File: src/rtl/fnd_controller.sv
// fnd_controller: time-multiplexed driver for a 4-digit common-anode
// 7-segment display showing a 0..9999 count.
// Optional build macro: FND_LZB_EN (leading-zero blanking).
module fnd_controller #(
    parameter int CLK_FREQ = 100_000_000,
    parameter int SCAN_HZ  = 1000
) (
    input  logic        clk,
    input  logic        rst,
    input  logic [13:0] i_count,
    input  logic [3:0]  i_dp,
    input  logic        i_blank,
    output logic [3:0]  fnd_com,
    output logic [7:0]  fnd_data
);
    // Cycles spent on each digit; must be at least 2.
    localparam int DIV = CLK_FREQ / SCAN_HZ;
    localparam int CW  = (DIV > 2) ? $clog2(DIV) : 1;
    localparam logic [CW-1:0] CNT_LAST = CW'(DIV - 1);

    // Digit positions scanned by sel (0 = rightmost / ones).
    localparam logic [1:0] DIG_ONES      = 2'd0;
    localparam logic [1:0] DIG_TENS      = 2'd1;
    localparam logic [1:0] DIG_HUNDREDS  = 2'd2;
    localparam logic [1:0] DIG_THOUSANDS = 2'd3;

    localparam logic [13:0] MAX_VALUE = 14'd9999;

    logic [CW-1:0] cnt;
    logic [1:0]    sel;
    logic [13:0]   snap_cnt;
    logic [3:0]    snap_dp;

    logic          tick;
    logic [1:0]    sel_nxt;
    logic [13:0]   snap_cnt_nxt;
    logic [3:0]    snap_dp_nxt;
    logic [3:0]    bcd_ones;
    logic [3:0]    bcd_tens;
    logic [3:0]    bcd_hund;
    logic [3:0]    bcd_thou;
    logic [3:0]    digit;
    logic          lz_blank;
    logic [7:0]    pattern;

    // Active-low {dp,g..a} code for one decimal digit, dp off.
    function automatic logic [7:0] seg_decode(input logic [3:0] d);
        logic [7:0] s;
        case (d)
            4'd0:    s = 8'hC0;
            4'd1:    s = 8'hF9;
            4'd2:    s = 8'hA4;
            4'd3:    s = 8'hB0;
            4'd4:    s = 8'h99;
            4'd5:    s = 8'h92;
            4'd6:    s = 8'h82;
            4'd7:    s = 8'hF8;
            4'd8:    s = 8'h80;
            4'd9:    s = 8'h90;
            default: s = 8'hFF;
        endcase
        return s;
    endfunction

    assign tick = (cnt == CNT_LAST);

    // Next digit/snapshot and the segment pattern for the digit about to be
    // shown. Working from the next-state values lets the registered outputs
    // switch on the same edge as sel, and lets a new frame use the value
    // captured on that very edge.
    always_comb begin
        sel_nxt      = tick ? sel + 2'd1 : sel;
        snap_cnt_nxt = snap_cnt;
        snap_dp_nxt  = snap_dp;
        if (tick && sel == DIG_THOUSANDS) begin
            snap_cnt_nxt = i_count;
            snap_dp_nxt  = i_dp;
        end

        bcd_ones = 4'(snap_cnt_nxt % 14'd10);
        bcd_tens = 4'((snap_cnt_nxt / 14'd10) % 14'd10);
        bcd_hund = 4'((snap_cnt_nxt / 14'd100) % 14'd10);
        bcd_thou = 4'(snap_cnt_nxt / 14'd1000);

        digit = bcd_ones;
        case (sel_nxt)
            DIG_ONES:      digit = bcd_ones;
            DIG_TENS:      digit = bcd_tens;
            DIG_HUNDREDS:  digit = bcd_hund;
            DIG_THOUSANDS: digit = bcd_thou;
            default:       digit = bcd_ones;
        endcase

        lz_blank = 1'b0;
`ifdef FND_LZB_EN
        // A digit is a leading zero when the value is below its place weight;
        // the ones digit is never blanked.
        case (sel_nxt)
            DIG_TENS:      lz_blank = (snap_cnt_nxt < 14'd10);
            DIG_HUNDREDS:  lz_blank = (snap_cnt_nxt < 14'd100);
            DIG_THOUSANDS: lz_blank = (snap_cnt_nxt < 14'd1000);
            default:       lz_blank = 1'b0;
        endcase
`endif

        if (snap_cnt_nxt > MAX_VALUE) begin
            pattern = 8'hBF;
        end else if (lz_blank) begin
            pattern = 8'hFF;
        end else begin
            pattern = seg_decode(digit);
        end
        if (snap_dp_nxt[sel_nxt]) begin
            pattern[7] = 1'b0;
        end
    end

    // Scan counter, digit select, per-frame snapshot and registered outputs.
    always_ff @(posedge clk) begin
        if (rst) begin
            cnt      <= '0;
            sel      <= DIG_ONES;
            snap_cnt <= '0;
            snap_dp  <= '0;
            fnd_com  <= 4'b1110;
            fnd_data <= 8'hC0;
        end else begin
            cnt      <= tick ? '0 : cnt + CW'(1);
            sel      <= sel_nxt;
            snap_cnt <= snap_cnt_nxt;
            snap_dp  <= snap_dp_nxt;
            fnd_com  <= i_blank ? 4'b1111 : ~(4'b0001 << sel_nxt);
            fnd_data <= pattern;
        end
    end
endmodule

File: config.mk
export PLATFORM = asap7
export DESIGN_NAME = fnd_controller
export DESIGN_NICKNAME = d
export VERILOG_FILES = /design/src/rtl/fnd_controller.sv
export SDC_FILE = /design/constraint.sdc
export NUM_CORES = 1
export LEC_CHECK = 0
export ABC_AREA = 1
export BUFFER_PORTS_ARGS = -buffer_cell BUFx2_ASAP7_75t_R
export CAP_MARGIN = 20
export CORE_MARGIN = 1
export CORE_UTILIZATION = 35
export CORNER = TC
export CTS_CLUSTER_SIZE = 28
export DETAILED_ROUTE_END_ITERATION = 8
export REMOVE_ABC_BUFFERS = 1
export SLEW_MARGIN = 20
export SYNTH_ARGS = -nofsm -noshare
export SYNTH_HDL_FRONTEND = slang
export SYNTH_SLANG_ARGS = --single-unit
File: constraint.sdc
# times in ps, capacitances in fF
create_clock -name clk -period 1980 [get_ports clk]
set_input_delay 198 -clock clk [delete_from_list [all_inputs] [get_ports clk]]
set_output_delay 198 -clock clk [all_outputs]
set_load 3 [all_outputs]
Word-level counts from Yosys, hierarchy flattened
Memory sizes are Yosys's and may differ from the RTL's.
Cells that the tools add are included.
Word-level totals
  bits in registers: 49
  ROM bits: 112
  bits of input ports: 21
  word-level logic and storage cells: 38
  memories kept: 1
Memory list
  (name not given): depth 16, width 7, rd ports 1, clocked after Yosys merged registers in 0, wr ports 0, RTL line 49  | case (d)
Operators by class
  $add $sub $neg: 2
  div/mod/pow operators: 6
  magnitude comparators: 2
  eq/ne operators: 5
  shifts and indexed selects: 1
  multiplexer cells: 9
  bitwise logic cells: 1
  reductions and logical operators: 4
Operators by type and width (count)
  $mod A14 B4 Y14 const B: 3
  $add A17 B1 Y17 const B: 1
  $eq A17 B17 Y1 const B: 1
  $pmux W4 S4: 1
  $div A14 B10 Y14 const B: 1
  $div A14 B4 Y14 const B: 1
  $div A14 B7 Y14 const B: 1
  $gt A14 B14 Y1 const B: 1
  $mux W14: 1
  $mux W8: 1
  $eq A2 B2 Y1 const B: 3
  $mux W4: 1
  $not A4 Y4: 1
  $reduce_or A2 Y1: 2
  $shl A1 B2 Y4 const A: 1
  $lt A2 B3 Y1 const B: 1
  $mux W1: 3
  $add A2 B1 Y2 const B: 1
  $bmux W1 S2: 1
  $eq A2 B1 Y1 const B: 1
  $logic_not A2 Y1: 1
  $mux W2: 1
  $logic_and A1 B1 Y1: 1

Longest topological paths before layout
Gate-level depths: netlist of run 1.
An unclocked memory read counts as a cell.
  depth in word-level cells: 9
  depth in mapped cells: 72

Least setup slack after synthesis of run 1
Ideal clock, no wire load.
  path type: input-to-reg
  from: in i_count[9]
  to: reg fnd_data[6]
  library setup time: 20.8 ps
  arrival time: 1576.7 ps
  setup slack: 382.5 ps
  stages: 62
  buffers on the path: 1
  path through: INVx1 NAND3x1 NAND2x2 NAND2x1 OAI21x1 AOI21x1 AOI21x1 AOI21x1 INVx1 NAND2x1 AOI21x1 NAND2x1 NAND2x1 AOI21x1 OAI21x1 NAND3x1 NAND2x1 OAI21x1 [... 26 more ...] OAI21x1 NAND2x1 OAI21x1 NOR2x1 NAND2x1 AOI21x1 NOR2x1 OAI21x1 AOI21x1 AOI21x1 OA21x2 OAI21x1 NAND2x2 INVx3 NOR2x1 INVx1 OAI21x1 OAI21x1
On the way
  longest elaborated chain between the ends: 6
  elaborated cells on any way between the ends: 11
RTL lines
  start, declared: RTL line 10  | input logic [13:0] i_count,
  $mux W14 (*): RTL line 75  | if (tick && sel == DIG_THOUSANDS) begin
  $div A14 B7 Y14 / $div A14 B4 Y14 (equally long branches): RTL line 82, 81
  $mod A14 B4 Y14, on equally long branches: RTL line 82, 81
  $pmux W4 S4: RTL line 86  | case (sel_nxt)
  $mem_v2 Z16 W7
  $mux W8 (*): RTL line 106  | if (snap_cnt_nxt > MAX_VALUE) begin
  end signal, assigned: RTL line 133  | fnd_data <= pattern;
  end, declared: RTL line 14  | output logic [7:0] fnd_data
Every way passes the cells marked *; elsewhere a longest branch is shown, timed or not.
A chain may end at the register's enable or synchronous reset.

Final worst setup path of run 1
  from: reg cnt[0]
  to: reg fnd_data[6]
On the way
  longest elaborated chain between the ends: 8
  elaborated cells on any way between the ends: 18
RTL lines
  start, declared: RTL line 29  | logic [CW-1:0] cnt;
  start signal, assigned: RTL line 128  | cnt <= tick ? '0 : cnt + CW'(1);
  $eq A17 B17 Y1 (*): RTL line 65  | assign tick = (cnt == CNT_LAST);
  $logic_and A1 B1 Y1: RTL line 75
  $mux W14: RTL line 75
  $div A14 B7 Y14 / $div A14 B4 Y14 (equally long branches): RTL line 82, 81
  $mod A14 B4 Y14, on equally long branches: RTL line 82, 81
  $pmux W4 S4: RTL line 86
  $mem_v2 Z16 W7
  $mux W8 (*): RTL line 106
Marks and branches as above.

==> results.py, run 1 <==
metrics = {
    "worst_setup_path": {
        "worstSetupStartpointType": "register",
        "worstSetupEndpointType": "register",
        "cp.arrival_ps": 1894,
        "crit_type": "reg2reg",
        "cpPeakStageDelay_ps": 72,
        "crit_required_ps": 2025,
        "critPathSlowestCell": "DFFHQNx1",
        "cp_top_family": "compound AO/OA/AOI/OAI gates",
        "cp.buffers_inverters": 5,
        "critPathMaxFanout": 13,
        "path_common_cell": "OAI21x1",
    },
    "timing": {
        "tightestPinTransition_ps": 219,
        "fin_skew_ps": 5.80,
        "fin_crit_ps": 1849,
        "hold_viol_final": 0,
        "setup_viol": 0,
        "layout_worst_path_cycle_share_pct": 93.4,
        "fmax_ghz": 0.541,
        "whs_ps": 65.3,
        "rsz0062_at_grt": "no",
        "drv_slew": 0,
        "max_slew_margin_pct": 31.6,
    },
    "floorplanning": {
        "io_pins": 33,
        "num_rows": 67,
        "core_um2": 328,
        "start_util_pct": 35.2,
        "dieArea_um2": 407,
        "die_y_um": 20.2,
        "die_w_um": 20.2,
    },
    "cells_and_area": {
        "final_common_cell": "INVx1",
        "nNetsFinal": 1138,
        "final_cell_mix": "INVx1, NOR2x1, NAND2x1",
        "drive_above_1_share_pct": 18.6,
        "area_growth_pct": 4.29,
        "fin_cells": 1251,
        "fillers": 1678,
        "diodes": 0,
    },
    "route": {
        "vias_per_cell": 6.54,
        "first_iter_violations": 76,
        "firstDrtPassIters": 4,
        "routed_wl_um": 2040,
        "remaining_drc_errors": 0,
        "vias": 8187,
        "detail-route-antenna-nets": 0,
        "wl_per_cell_um": 1.63,
    },
    "power": {
        "leakage_nw": 131,
        "vdd_drop_max_mv": 0.343,
        "power.density_mw_per_mm2": 449,
        "power.total_mw": 0.0541,
    },
    "placed_design": {
        "globalplace.congestion": 0.559,
        "port_buffers": 32,
        "post-dp-hpwl_um": 1730,
        "placedCellCount": 1243,
    },
    "logic_synthesis": {
        "yosys.area.top_type_share_pct": 12.4,
        "syn-mean-instance-area_um2": 0.105,
        "synth-seq-area-share_pct": 12.4,
        "ys_types": 38,
        "ys_ff_latch": 49,
        "synthArstFlopShare_pct": 0,
        "synth_top_area_cell": "DFFHQNx1",
        "synthCells": 1106,
        "synth-main-ff-cell": "DFFHQNx1",
        "yosysWarnings": 1,
        "synth.area.top_cells": "DFFHQNx1, NOR2x1, OAI21x1, AOI21x1, NAND2x1",
        "syn_area_um2": 116,
    },
    "clocking": {
        "cts_setup_buffers": 0,
        "cts.clk_slew.worst_paths_ps": 32,
        "clock_sinks": 49,
        "cts_hold_buf": 0,
        "numCtsBuffers": 5,
        "cts_tree": "done",
        "cts_max_level": 2,
        "insertion_delay_ps": 61,
        "cts-root-buf": "BUFx4",
        "post_cts_resized": 0,
        "cts_buffer_depth": 2,
    },
    "global_route": {
        "grt_pass1_vias": 7854,
        "grt_pass1_wl_um": 3510,
        "grt_start_max_net_pins": 62,
        "overflow": 0,
        "grt_usage_pct": 6.25,
    },
    "min_path": {
        "hp-class": "reg2reg",
    },
    "job": {
        "drv_cap": 0,
    },
    "run_status": {
        "outcome": "finished, final reports clean",
    },
}
==> cell type report <==
cell class	count	area, µm²	area share (%)
multi-input combinational	844	90.4	74.9
sequential	49	14.3	11.8
inverter	182	8.15	6.76
tap	134	3.91	3.24
timing repair buffer	34	2.62	2.18
clock buffer	7	1.15	0.955
clock inverter	1	0.117	0.0967
==> flip-flops by register name, indices dropped and copies added (netlist names) <==
name	count
fnd_com	4
sel	2
snap_dp	4
snap_cnt	14
cnt	17
fnd_data	8
==> per-stage QoR <==
step           util, %  setup TNS [ps]  worst slack, ps  area, µm²
2_1_floorplan        -           -3785             -548        113
4_1_cts           36.7               0              141        121
6_report          36.7               0              131        121
3_3_place_gp      36.4               0              156        119
5_1_grt           36.7               0             40.6        121
3_5_place_dp      36.4               0              147        119
==> worst min-delay path: stages (launching register included) <==
cell,delay (ps)
DFFHQNx1,57
NAND2x1,10
AND3x1,16
==> routing by layer <==
metal,global-route usage (%),routed length (µm),share of wire [%],up-vias
M3,13.7,1060,52,217
M1,-,-,-,3555
M6,0,0,0,0
M5,0.648,24,1.2,0
M7,0,0,0,-
M2,14.8,872,43,4384
M4,0.793,81,4.0,31
==> cells in the mapped netlist (18+ instances only) <==
cell type	n
AND2x2	57
INVx1	171
OA21x2	23
NAND2x1	146
NAND3x1	33
DFFHQNx1	49
NOR2x1	162
BUFx2	18
AOI21x1	111
OAI21x1	116
AND3x1	30
AO21x1	52
XOR2x2	39
==> final timing paths <==
| path | from | endpoint | slack, ps | cells past startpoint |
|---|---|---|---|---|
| setup reg to reg | cnt[0] | fnd_data[6] | 131 | 65 |
| hold reg to reg | cnt[2] | cnt[2] | 65 | 2 |
| setup / recovery | cnt[0] | fnd_data[6] | 131 | 65 |
| hold / removal | cnt[2] | cnt[2] | 65 | 2 |
==> power breakdown <==
part	switching, mW	internal, mW
clock network	0.0105	0.0121
registers	0.000165	0.0292
logic	0.00116	0.000825
total	0.0119	0.0421
==> cells by family after synthesis <==
family | after synthesis | share of synthesized area (%)
AOI/OAI and AO/OA | 320 | 31.2
xor gates and xnor gates | 48 | 6.66
adders and majority gates | 1 | 0.177
buffers and inverters | 213 | 9.51
DFF | 49 | 12.4
and+or+nand+nor | 475 | 40.1
No activity file was read; power rests on OpenSTA's default activity.
==> run 2, diff against run 1 <==
--- a/config.mk
+++ b/config.mk
@@ -9,7 +9,7 @@
 export BUFFER_PORTS_ARGS = -buffer_cell BUFx2_ASAP7_75t_R
 export CAP_MARGIN = 20
 export CORE_MARGIN = 1
-export CORE_UTILIZATION = 35
+export CORE_UTILIZATION = 39
 export CORNER = TC
 export CTS_CLUSTER_SIZE = 28
 export DETAILED_ROUTE_END_ITERATION = 8
==> run 2 against run 1 <==
Die area is 9.3% lower. Non-clock buffer count is 1 higher. Design area hardly changed. Cell count is 0.56% lower. Wire length is 1.0% higher. Global-route usage is 0.76 points higher. Critical path depth is 1 lower. Clock-buffer cell count is 1 higher. Critical path type unchanged. Largest cell class unchanged. Largest power group unchanged.
==> results.py, run 2 (same netlist as run 1, synthesis figures left out) <==
metrics = {
    "floorplanning": {
        "die_w_um": 19.2,
        "dieArea_um2": 369,
        "core_um2": 292,
        "die_y_um": 19.2,
        "io_pins": 33,
        "num_rows": 63,
        "start_util_pct": 39.6,
    },
    "route": {
        "remaining_drc_errors": 0,
        "routed_wl_um": 2060,
        "first_iter_violations": 156,
        "vias_per_cell": 6.67,
        "firstDrtPassIters": 3,
        "wl_per_cell_um": 1.66,
        "detail-route-antenna-nets": 0,
        "vias": 8299,
    },
    "timing": {
        "layout_worst_path_cycle_share_pct": 92.9,
        "hold_viol_final": 0,
        "setup_viol": 0,
        "fin_skew_ps": 4.83,
        "rsz0062_at_grt": "no",
        "fin_crit_ps": 1839,
        "drv_slew": 0,
        "max_slew_margin_pct": 30.6,
        "fmax_ghz": 0.544,
        "final.setup.tns_ps": 0,
        "tightestPinTransition_ps": 222,
    },
    "min_path": {
        "hp-class": "reg2reg",
    },
    "clocking": {
        "insertion_delay_ps": 59,
        "cts_max_level": 2,
        "cts_tree": "done",
        "cts.clk_slew.worst_paths_ps": 30,
        "cts_hold_buf": 0,
        "cts_setup_buffers": 0,
        "numCtsBuffers": 5,
        "clock_sinks": 49,
        "cts_buffer_depth": 2,
        "cts-root-buf": "BUFx4",
        "post_cts_resized": 0,
    },
    "worst_setup_path": {
        "worstSetupEndpointType": "register",
        "crit_required_ps": 2025,
        "worstSetupStartpointType": "register",
        "cp.arrival_ps": 1884,
        "crit_type": "reg2reg",
        "critPathMaxFanout": 23,
        "cpPeakStageDelay_ps": 73,
        "critPathSlowestCell": "DFFHQNx1",
        "path_common_cell": "OAI21x1",
    },
    "power": {
        "clockPowerShare_pct": 44.3,
        "power.density_mw_per_mm2": 469,
        "leakage_nw": 131,
        "seqPwrFrac_pct": 51.9,
        "swShare_pct": 20.0,
        "vdd_drop_max_mv": 0.438,
        "p_int_mw": 0.0451,
        "switchingPower_mw": 0.0113,
        "p_comb_share_pct": 3.7,
    },
    "placed_design": {
        "placed_cell_area_um2": 119,
        "globalplace.congestion": 0.567,
        "post-dp-hpwl_um": 1730,
        "port_buffers": 32,
    },
    "cells_and_area": {
        "final_common_cell": "INVx1",
        "drive_above_1_share_pct": 18.7,
        "design_area_um2": 121,
        "nNetsFinal": 1139,
        "largest_reg_flops": 17,
        "final_cell_mix": "INVx1, NOR2x1, NAND2x1",
        "largest_register": "cnt",
        "diodes": 0,
        "reg_top3": "cnt: 17 flops, snap_cnt: 14 flops, fnd_data: 8 flops",
        "area_growth_pct": 4.22,
    },
    "global_route": {
        "overflow": 0,
        "grt_pass1_vias": 7744,
        "grt_usage_pct": 7.01,
        "grt_pass1_wl_um": 3540,
        "grt_start_max_net_pins": 52,
    },
    "job": {
        "drv_cap": 0,
    },
    "run_status": {
        "outcome": "finished, final reports clean",
    },
}
-- run 2: layer usage --
| metal | vias to the layer above | GRT usage [%] | routed length [µm] |
|---|---|---|---|
| M3 | 227 | 15.4 | 1080 |
| M4 | 35 | 0.801 | 67 |
| M6 | 0 | 0 | 0 |
| M5 | 0 | 0.726 | 27 |
| M1 | 3557 | - | - |
| M7 | - | 0 | 0 |
| M2 | 4480 | 16.6 | 887 |
-- run 2: layout make-up --
cell class	instances	area, µm²
clock buffers	8	1.46
fillers	1546	172
inverters	182	8.15
multi-input cells	844	90.4
flip-flops and latches	49	14.3
well taps	126	3.67
repair buffers	35	2.60
-- run 2: path summary, 6_finish.rpt --
path | start | endpoint | slack [ps] | cells past startpoint
max reg2reg | cnt[15] | fnd_data[6] | 141 | 64
min | cnt[2] | cnt[2] | 66 | 2
min reg2reg | cnt[2] | cnt[2] | 66 | 2
max | cnt[15] | fnd_data[6] | 141 | 64
-- run 2: power by group through the flow --
stage                     logic, mW  clock network (mW)  registers, mW
after floorplan            0.000969                   0         0.0307
after global placement      0.00215                   0         0.0307
after detailed placement    0.00214                   0         0.0307
after CTS                   0.00215              0.0254         0.0294
after global routing        0.00224              0.0262         0.0294
final                       0.00212              0.0251         0.0294
-- run 2: metrics by stage --
step	utilization, %	power [mW]	std cells	hold slack [ps]	worst slack [ps]
after global routing	41.3	0.0578	1244	68.0	48.3
after CTS	41.3	0.0570	1244	65.9	139
after detailed placement	40.8	0.0328	1236	65.8	130
final	41.3	0.0566	1244	65.9	141
after floorplan	-	0.0316	1075	64.3	-548
after global placement	40.8	0.0328	1236	66.0	140
-- run 2: critical path: cells and delay by family (launching register included) --
family	cells	cell delay, ps
buf+inv	6	204
flops	1	73
compound gates	33	902
simple gates	25	625
